**config.mk**
```make
export PLATFORM = ihp-sg13g2
export DESIGN_NAME = seven_segment_scanner
export DESIGN_NICKNAME = d
export VERILOG_FILES = /design/src/rtl/seven_segment_scanner.sv
export SDC_FILE = /design/constraint.sdc
export NUM_CORES = 1
export LEC_CHECK = 0
export BUFFER_PORTS_ARGS = -buffer_cell sg13g2_buf_4
export CORE_MARGIN = 24
export CORE_UTILIZATION = 60
export DETAILED_ROUTE_END_ITERATION = 6
export PLACE_DENSITY = 0.86
export SYNTH_ARGS = -nofsm -noshare
export SYNTH_HDL_FRONTEND = slang
export SYNTH_SLANG_ARGS = --single-unit
```
**constraint.sdc**
```tcl
create_clock -name clk -period 4.6 [get_ports clk]
set_clock_uncertainty 0.1 [all_clocks]
set_input_delay 0.69 -clock clk [delete_from_list [all_inputs] [get_ports clk]]
set_output_delay 0.69 -clock clk [all_outputs]
set_load 0.02 [all_outputs]
```
**src/rtl/seven_segment_scanner.sv**
```systemverilog
// Multiplexed seven-segment scanner with PWM brightness.
// Frame data is double-buffered and swapped only on frame boundaries.
//
// Ports:
//   clk, rst    : clock, async active-high reset
//   load_valid  : new frame offered
//   load_ready  : shadow buffer free
//   load_data   : hex nibbles, digit k = [4k+3:4k]
//   load_blank  : per-digit blank mask
//   brightness  : lit phases per slot (0..15)
//   digit_en    : one-hot digit select, or zero
//   display     : segments, bit6 = top .. bit0 = middle
//   digit_idx   : digit currently scanned
module seven_segment_scanner #(
  parameter int NUM_DIGITS = 4,
  parameter int PHASE_LEN  = 64
) (
  input  logic                          clk,
  input  logic                          rst,
  input  logic                          load_valid,
  output logic                          load_ready,
  input  logic [4*NUM_DIGITS-1:0]       load_data,
  input  logic [NUM_DIGITS-1:0]         load_blank,
  input  logic [3:0]                    brightness,
  output logic [NUM_DIGITS-1:0]         digit_en,
  output logic [6:0]                    display,
  output logic [$clog2(NUM_DIGITS)-1:0] digit_idx
);

  localparam int IW = $clog2(NUM_DIGITS);
  localparam int PW = (PHASE_LEN > 1) ? $clog2(PHASE_LEN) : 1;

  logic [PW-1:0]           r_phase_cnt;
  logic [3:0]              r_phase;
  logic [IW-1:0]           r_digit;
  logic                    r_pending;
  logic [4*NUM_DIGITS-1:0] r_shadow_data;
  logic [NUM_DIGITS-1:0]   r_shadow_blank;
  logic [4*NUM_DIGITS-1:0] r_active_data;
  logic [NUM_DIGITS-1:0]   r_active_blank;
  logic [NUM_DIGITS-1:0]   r_digit_en;
  logic [6:0]              r_display;
  logic [IW-1:0]           r_digit_idx;

  logic                    w_pc_wrap;
  logic                    w_ph_wrap;
  logic                    w_boundary;
  logic                    w_accept;
  logic [3:0]              w_nibble;
  logic [6:0]              w_seg;
  logic                    w_lit;
  logic [NUM_DIGITS-1:0]   w_onehot;

  assign w_pc_wrap  = (r_phase_cnt == PW'(PHASE_LEN - 1));
  assign w_ph_wrap  = w_pc_wrap && (r_phase == 4'hF);
  assign w_boundary = w_ph_wrap && (r_digit == IW'(NUM_DIGITS - 1));
  assign w_accept   = load_valid && !r_pending;
  assign load_ready = !r_pending;

  assign w_nibble = r_active_data[{r_digit, 2'b00} +: 4];
  assign w_onehot = NUM_DIGITS'(1) << r_digit;
  assign w_lit    = (r_phase < brightness) && !r_active_blank[r_digit];

  always_comb begin
    w_seg = 7'h00;
    case (w_nibble)
      4'h0: w_seg = 7'h7E;
      4'h1: w_seg = 7'h30;
      4'h2: w_seg = 7'h6D;
      4'h3: w_seg = 7'h79;
      4'h4: w_seg = 7'h33;
      4'h5: w_seg = 7'h5B;
      4'h6: w_seg = 7'h5F;
      4'h7: w_seg = 7'h70;
      4'h8: w_seg = 7'h7F;
      4'h9: w_seg = 7'h7B;
      4'hA: w_seg = 7'h77;
      4'hB: w_seg = 7'h1F;
      4'hC: w_seg = 7'h4E;
      4'hD: w_seg = 7'h3D;
      4'hE: w_seg = 7'h4F;
      4'hF: w_seg = 7'h47;
      default: w_seg = 7'h00;
    endcase
  end

  always_ff @(posedge clk or posedge rst) begin
    if (rst) begin
      r_phase_cnt    <= '0;
      r_phase        <= '0;
      r_digit        <= '0;
      r_pending      <= 1'b0;
      r_shadow_data  <= '0;
      r_shadow_blank <= '0;
      r_active_data  <= '0;
      r_active_blank <= '1;
      r_digit_en     <= '0;
      r_display      <= '0;
      r_digit_idx    <= '0;
    end else begin
      r_phase_cnt <= w_pc_wrap ? '0 : r_phase_cnt + PW'(1);
      if (w_pc_wrap)
        r_phase <= r_phase + 4'd1;
      if (w_ph_wrap)
        r_digit <= w_boundary ? '0 : r_digit + IW'(1);

      // accept and swap are exclusive: accept needs pending clear
      if (w_accept) begin
        r_shadow_data  <= load_data;
        r_shadow_blank <= load_blank;
        r_pending      <= 1'b1;
      end else if (w_boundary && r_pending) begin
        r_active_data  <= r_shadow_data;
        r_active_blank <= r_shadow_blank;
        r_pending      <= 1'b0;
      end

      r_digit_en  <= w_lit ? w_onehot : '0;
      r_display   <= w_lit ? w_seg : 7'h00;
      r_digit_idx <= r_digit;
    end
  end

  assign digit_en  = r_digit_en;
  assign display   = r_display;
  assign digit_idx = r_digit_idx;

endmodule

```
==> results.md, run 1 <==
Synthesis:
- The share of the Yosys chip area taken by registers is 62.16%.
- The most instantiated flip-flop cell in the synthesis netlist is dfrbpq_1.
- Summed over its instances, the top area cell type makes up 62.16% of the synthesized netlist area.
- Averaged over all synthesized cells, the footprint is 23.54 µm².
- In the post-synthesis netlist, the biggest area contributors are dfrbpq_1 (62%), mux2_1 (13%), mux4_1 (2.9%).
- The instance count of the mapped netlist is 221.
- In the post-synthesis netlist, the cell with the most instances is dfrbpq_1.
- dfrbpq_1 takes more of the synthesized area than any other cell.
- Ranked by instance count, the synthesized netlist is headed by dfrbpq_1 (66), mux2_1 (36), inv_1 (12).
- For this run, the number of Yosys warnings is 1.
- The count of state elements after synthesis is 66.
- The cell area after synthesis is 5202 µm².
- The number of distinct library cells after synthesis is 30.
- The total nets after synthesis is 248.

Floorplan:
- The inserted tap cell count is 0.
- 41 I/O pins were placed.
- The floorplan step set the die height to 141.1 µm.
- In this run the core area contains 23 standard-cell rows.
- The full die area is 19910 µm².
- The core area is 8054 µm².
- For this configuration, the core starts out at a cell density of 64.59%.
- The width of the chip is 141.1 µm.

STA:
- The number of hold-slack violations in the final timing report came to 0.
- The slew at the pin closest to its max-slew limit is 0.5086 ns.
- Subtracting the final worst setup slack from the clock period gives 2.030 ns.
- The max-fanout violation count came to 1.
- The maximum frequency from static timing analysis is 492.7 MHz.
- The number of max-slew violations in the final report came to 0.
- Setup repair after global routing left no endpoint under its margin.
- The worst pin sits at a relative slew slack of 79.72%.
- The final hold slack is 0.1828 ns.
- Setup violations remaining at the end of the flow were counted as 0.
- The ratio of final minimum period to clock period is 44.12%.
- After routing, the total negative slack on setup checks comes to 0 ns.

Clocking:
- Clock-pin slew was measured on the worst setup and hold paths at 0.03 ns.
- The total setup buffers inserted after CTS is 0.
- Gates resized during post-CTS repair numbered 0.
- After clock tree synthesis, the flow added hold-fix buffers numbering 0.
- The clock latency on the worst-skew pair is 0.33 ns.
- The maximum buffer depth of the clock tree is 2.
- The CTS sink count is 66.
- The tree is rooted in a buf_4.
- Counting the buffers created by CTS gives 17.
- The TritonCTS clock tree is done.
- The number of H-tree branching levels is 4.

Placed design:
- Routability-driven placement finished with a final weighted congestion of 0.5149.
- The placed wire-length estimate is 6.057 mm.
- The count of buffers from port buffering is 40.

Power:
- In this run the power density over the cells is 197.7 nW/µm².
- The leakage power figure is 161.9 nW.
- The worst ir drop on vdd is 1884 µV.

Global route:
- The number of global-route vias before repair is 1902.
- Entering global routing, the biggest net connects 17 pins.
- The global router's overall resource usage is 6.166%.
- Summed over all layers, the global routing overflow is 0.
- The initial antenna violation count is 0.
- The global-route wire length before repair is 12.96 mm.

Cells and area:
- The fraction of layout instances using a drive strength above 1 is 19.67%.
- The number of nets in the layout is 320.
- The number of antenna cells inserted is 0.
- The relative area change from synthesis to final layout is 21.28%.
- The number of fill cells in the layout is 292.

Setup path:
- The startpoint type of the worst setup path is a flop.
- STA puts the critical path data required time at 4.71 ns.
- The worst setup path category is reg -> reg.
- The worst-path maximum fanout is 8.
- The worst setup slack for register-to-register paths is 2.57 ns.
- The worst setup path is captured at a flop.
- The arrival time reported for the critical path endpoint is 2.14 ns.

Routing:
- Using the TritonRoute via totals, the vias-per-cell ratio works out to 6.072.
- The routed length on Metal3 is 3.514 mm.
- After detailed routing, the total wire length is 8.258 mm.
- The number of DRC violations after detailed-routing iteration 0 is 163.
- The total iterations of the first detailed-routing run is 4.
- After detailed routing, the number of remaining DRC violations is 0.
- The wire length on Metal2 is 4.431 mm.
- The routed design uses 312 µm of Metal4 wire.
- The count of nets left with antenna violations after detail routing is 0.
- The count of vias placed by the detailed router is 1852.
- The wire length per cell after detailed routing is 27.08 µm.

Worst hold path:
- The class of the tightest hold or removal check is reg -> reg.

Job:
- The number of violations of the max-capacitance limit is 0.

Run status:
- The run finished, with violations left.
- The final reports fail on fanout limit.
## cell usage in the layout, fill, tap and decap left out
| cell | n |
|---|---|
| a21oi_1 | 4 |
| a221oi_1 | 3 |
| a22oi_1 | 4 |
| and2_1 | 6 |
| and3_1 | 3 |
| and4_1 | 4 |
| and4_2 | 1 |
| buf_1 | 21 |
| buf_4 | 41 |
| buf_8 | 16 |
| dfrbpq_1 | 66 |
| inv_1 | 26 |
| mux2_1 | 36 |
| mux2_2 | 1 |
| mux4_1 | 4 |
| nand2_1 | 8 |
| nand2b_1 | 7 |
| nand3_1 | 2 |
| nand3b_1 | 1 |
| nand4_1 | 2 |
| nor2_1 | 9 |
| nor2b_1 | 8 |
| nor3_1 | 1 |
| nor4_1 | 7 |
| nor4_2 | 1 |
| o21ai_1 | 9 |
| or2_1 | 2 |
| or4_1 | 1 |
| xnor2_1 | 8 |
| xor2_1 | 3 |
## per-layer routing
layer	track usage (%)	vias up	part of all wire [%]
Metal1	-	997	-
Metal2	16.25	818	54
Metal3	9.112	37	43
Metal4	0.1636	0	3.8
Metal5	0	-	0
## through the flow
stage | area (µm²) | power (W) | util (%) | setup WS (ns) | instances
floorplan | 5202 | 0.0008007 | - | 2.448 | 221
global placement | 5841 | 0.0008162 | 72.52 | 2.668 | 274
detailed placement | 5841 | 0.0008174 | 72.52 | 2.587 | 274
CTS | 6309 | 0.001253 | 78.33 | 2.565 | 305
global route | 6309 | 0.001283 | 78.33 | 2.432 | 305
finish | 6309 | 0.001247 | 78.33 | 2.570 | 305
## worst paths after layout
check,from,to,depth (start not counted)
hold reg to reg,r_phase_cnt[3],r_phase_cnt[3],1
max in group asynchronous,rst,display[5],6
min in group asynchronous,rst,r_shadow_blank[0],2
hold / removal,r_phase_cnt[3],r_phase_cnt[3],1
setup reg to reg,r_phase_cnt[0],r_active_data[7],6
setup / recovery,r_phase_cnt[0],r_active_data[7],6
## flip-flops by register name, indices dropped and copies added, names as in the netlist
signal	count
r_pending	1
display	7
r_phase	4
r_active_blank	4
r_active_data	16
r_shadow_data	16
r_digit	2
digit_en	4
digit_idx	2
r_phase_cnt	6
r_shadow_blank	4
## area by class of cell
| type | instances | area, µm² | share of cell area, % |
|---|---|---|---|
| clock buffer | 17 | 391.9 | 6.212 |
| clock inverter | 14 | 76.20 | 1.208 |
| inverter | 12 | 65.32 | 1.035 |
| multi-input combinational | 135 | 1809 | 28.67 |
| sequential | 66 | 3233 | 51.25 |
| timing repair buffer | 61 | 733.0 | 11.62 |
## critical path, stage by stage (launching register included)
cell	delay (ns)
dfrbpq_1	0.22
and4_2	0.21
nand4_1	0.25
nor4_2	0.37
buf_1	0.28
buf_1	0.26
mux2_1	0.22
## cells by family after synthesis
logic type      share of synthesized area (%)
simple gates                            11.89
xor+xnor                                3.069
compound gates                          3.939
buf+inv                                 3.069
flops                                   62.16
mux                                     15.87
## where the power goes
| group | internal (W) | switching [W] | total, W |
|---|---|---|---|
| registers | 0.000778 | 0.00000301 | 0.000781 |
| logic | 0.0000163 | 0.0000129 | 0.0000292 |
| clock network | 0.000271 | 0.000166 | 0.000437 |
(Power assumes the default switching activity.)
==> run 2: changes to the inputs <==
Settings changed: ABC_AREA set to 1, CORE_UTILIZATION 60 to 51, PLACE_DENSITY 0.86 to 0.77.
Clock period 4.6 ns to 1.6 ns, I/O delays scaled along.
==> run 2 against run 1 <==
Effect of this change: the run still ends with fanout limit unresolved; synthesized area increased by 4.3%; fmax increased by 42%; combinational power increased to 3.3 times the previous value; highest routed layer is now Metal5.
==> results.md, run 2 <==
Synthesis:
- Counting instances in the post-synthesis netlist gives the leading cell types as nand2_1 (83), dfrbpq_1 (66), inv_1 (29), nor2_1 (29), nand3_1 (27).
- The proportion of netlist area held by the largest area contributor is 59.58% (-2.6 points).
- The count of state elements after synthesis is 66 (unchanged).
- The cell area after synthesis came to 5427 µm² (+4.3%).
- The total nets after synthesis was 342 (+38%).
- dfrbpq_1 takes more of the synthesized area than any other cell.
- The sequential-to-total area share from yosys stat is 59.58% (-2.6 points).
- The instance count of the mapped netlist is 315 (+43%).
- The most common cell in the netlist is nand2_1.
- The count of synthesis-stage warnings from yosys came to 1 (unchanged).
- In the post-synthesis netlist, the biggest area contributors are dfrbpq_1 (60%), nand2_1 (11%), mux2_1 (5.3%).
- The most instantiated flip-flop cell in the synthesis netlist is dfrbpq_1.
- The number of distinct library cells after synthesis is 22 (-27%).
- The mean cell area of the mapped netlist came to 17.23 µm² (-27%).

STA:
- The slew at the pin closest to its max-slew limit was 0.2423 ns (-0.2663 ns).
- The number of max-slew violations in the final report is 0 (unchanged).
- The final hold slack is 0.04463 ns (-0.1381 ns).
- The shortest clock period the worst path allows after layout is 1.425 ns (-0.6041 ns).
- The ratio of final minimum period to clock period is 89.09% (+45 points).
- The aggregate negative setup slack came to 0 ns (unchanged).
- Setup repair after global routing left no endpoint under its margin.
- The number of hold-slack violations in the final timing report was 0 (unchanged).
- The maximum frequency from static timing analysis is 701.5 MHz (+42%).
- The final worst slack was 0.1745 ns (-2.396 ns).
- The max-fanout violation count is 1 (unchanged).
- The number of endpoints failing setup at the final stage is 0 (unchanged).
- The headroom to the max-slew limit was 90.34% (+11 points).

Floorplan:
- The inserted tap cell count is 0 (unchanged).
- The die span in y is 151.2 µm (+7.1%).
- The core area is 10100 µm² (+25%).
- The full die area is 22850 µm² (+15%).
- The top-level I/O count is 41 (unchanged).
- The initial core utilization is 53.76% (-11 points).
- The width of the chip came to 151.2 µm (+7.1%).
- The number of placement rows is 26 (+13%).

Routing:
- The DRC violations left is 0 (unchanged).
- The total iterations of the first detailed-routing run is 4 (unchanged).
- The number of DRC violations after detailed-routing iteration 0 came to 118 (-28%).
- The total routed wirelength is 8.789 mm (+6.4%).
- The count of vias placed by the detailed router came to 2300 (+24%).
- The wire length per cell after detailed routing came to 20.44 µm (-25%).
- The detailed-route vias per instance came to 5.349 (-12%).
- The count of nets left with antenna violations after detail routing was 0 (unchanged).

Placed design:
- The count of buffers from port buffering was 40 (unchanged).
- The minimum setup slack after placement is 0.1215 ns (-2.465 ns).
- The final weighted congestion in routability-driven placement is 0.4781 (-7.1%).
- The post-detailed-placement cell area is 6151 µm² (+5.3%).
- The placed wire-length estimate is 6.657 mm (+9.9%).

Clocking:
- The clock transition at the registers of the reported paths is 0.03 ns (about the same).
- The CTS sink count is 66 (unchanged).
- The clock latency on the worst-skew pair came to 0.33 ns (about the same).
- The number of H-tree branching levels was 4 (unchanged).
- The number of buffers created by CTS came to 17 (unchanged).
- The TritonCTS clock tree is done.
- The root buffer selected by CTS is buf_4.
- The maximum buffer depth of the clock tree is 2 (unchanged).

Global route:
- The routing usage on Metal2 is 14.91% (-1.3 points).
- The residual overflow from global routing came to 0 (unchanged).
- The Metal3 demand-to-capacity share in global routing was 8.927% (-0.18 points).
- The global-route wire length before repair is 14.42 mm (+11%).
- The initial antenna violation count was 0 (unchanged).
- The global routing Metal4 resource utilization came to 0% (-0.16 points).
- The global router's overall resource usage was 5.786% (-0.38 points).
- The number of global-route vias before repair is 2369 (+25%).
- The busiest layer in global routing is Metal2.
- The maximum number of pins on one net before global-route repair was 17 (unchanged).

Cells and area:
- The fraction of layout instances using a drive strength above 1 is 16.98% (-2.7 points).
- The number of antenna cells inserted came to 0 (unchanged).
- The number of nets in the layout is 445 (+39%).
- The top cell types in the final layout, fill and taps aside, are nand2_1 (83), dfrbpq_1 (66), buf_4 (44), inv_1 (42), nor2_1 (29).
- The final instance area is 6984 µm² (+11%).
- The leading cell type in the layout, fill and taps excluded is nand2_1.
- Compared with the post-synthesis result, the final layout area differs by 28.69%.

Setup path:
- STA classifies the critical path startpoint as a flop.
- The critical path is of the reg -> reg type.
- The worst-path maximum fanout is 8 (unchanged).
- The arrival time reported for the critical path endpoint is 1.54 ns (-0.60 ns).
- The required time of the critical path came to 1.71 ns (-3.00 ns).
- The endpoint type of the worst setup path is a flop.

Power:
- The power density over the cells is 507.2 nW/µm² (+160%).
- The leakage power figure is 252.7 nW (+56%).
- The worst ir drop on vdd is 6827 µV (+260%).
- The total power of the final layout is 0.003542 W (+180%).

Job:
- The number of violations of the max-capacitance limit was 0 (unchanged).

Worst hold path:
- The tightest min-delay check is of the in -> async type.

Run status:
- The flow ran to the end, but the final reports show violations.
- The final reports fail on fanout limit.
[run 2: cell count changes after synthesis, moves of 7 or more]
cell | previous run | this run
nand3_1 | 2 | 27
nand2_1 | 8 | 83
nor2_1 | 9 | 29
a21oi_1 | 4 | 11
mux2_1 | 36 | 16
inv_1 | 12 | 29
nor4_1 | 7 | 0
[run 2: critical path: stages, from the launching register on]
cell and delay [ns]:
dfrbpq_1 0.21, nand3_1 0.13, nor2b_2 0.08, and2_2 0.13, nand3_1 0.12, nor2_2 0.14, buf_4 0.15, buf_2 0.11
nand3_1 0.08, nand2_1 0.06
[run 2: area by class of cell]
class                      instances  area, µm²
timing repair buffer              93       1201
fill                             432       3112
sequential                        66       3233
multi-input combinational        211       1921
clock inverter                    14      76.20
clock buffer                      17      391.9
inverter                          29      159.7
[run 2: layer usage]
metal	vias up	wire length, µm
Metal1	1281	-
Metal2	979	4864
Metal3	36	3697
Metal4	4	200
Metal5	-	26
[run 2: cells by family after synthesis]
logic type / share of synthesized area, %
AO/OA/AOI/OAI: 4.143
flip-flops: 59.58
multiplexers: 5.350
XOR/XNOR: 2.140
AND/OR/NAND/NOR: 23.77
buffers and inverters: 5.015
[run 2: path summary, 6_finish.rpt]
check	startpoint	end	slack, ns	depth (start not counted)
max	r_phase_cnt[0]	r_active_blank[3]	0.17	9
min reg2reg	r_digit[1]	digit_idx[1]	0.16	0
max in group asynchronous	rst	digit_en[1]	0.91	4
min	rst	r_phase[2]	0.04	2
max reg2reg	r_phase_cnt[0]	r_active_blank[3]	0.17	9
min in group clk	r_digit[1]	digit_idx[1]	0.16	0
[run 2: repair_timing]
| item | 4_1_cts | 5_1_grt |
|---|---|---|
| setup buffers | 0 | 3 |
| hold endpoints to repair | 21 | 0 |
| gates resized for setup | 0 | 0 |
| endpoints found under the setup margin | 0 | 13 |
| hold buffers | 21 | 0 |
[run 2: per-stage QoR]
step                util (%)  instances
floorplan                  -        315
global placement       60.93        375
detailed placement     60.93        375
CTS                    68.96        427
global route           69.18        430
finish                 69.18        430
[run 2: where the power goes]
group | total (W) | switching (W) | internal [W]
Clock | 0.00124 | 0.000464 | 0.000779
Sequential | 0.00220 | 0 | 0.00220
Combinational | 0.0000978 | 0.0000347 | 0.0000631
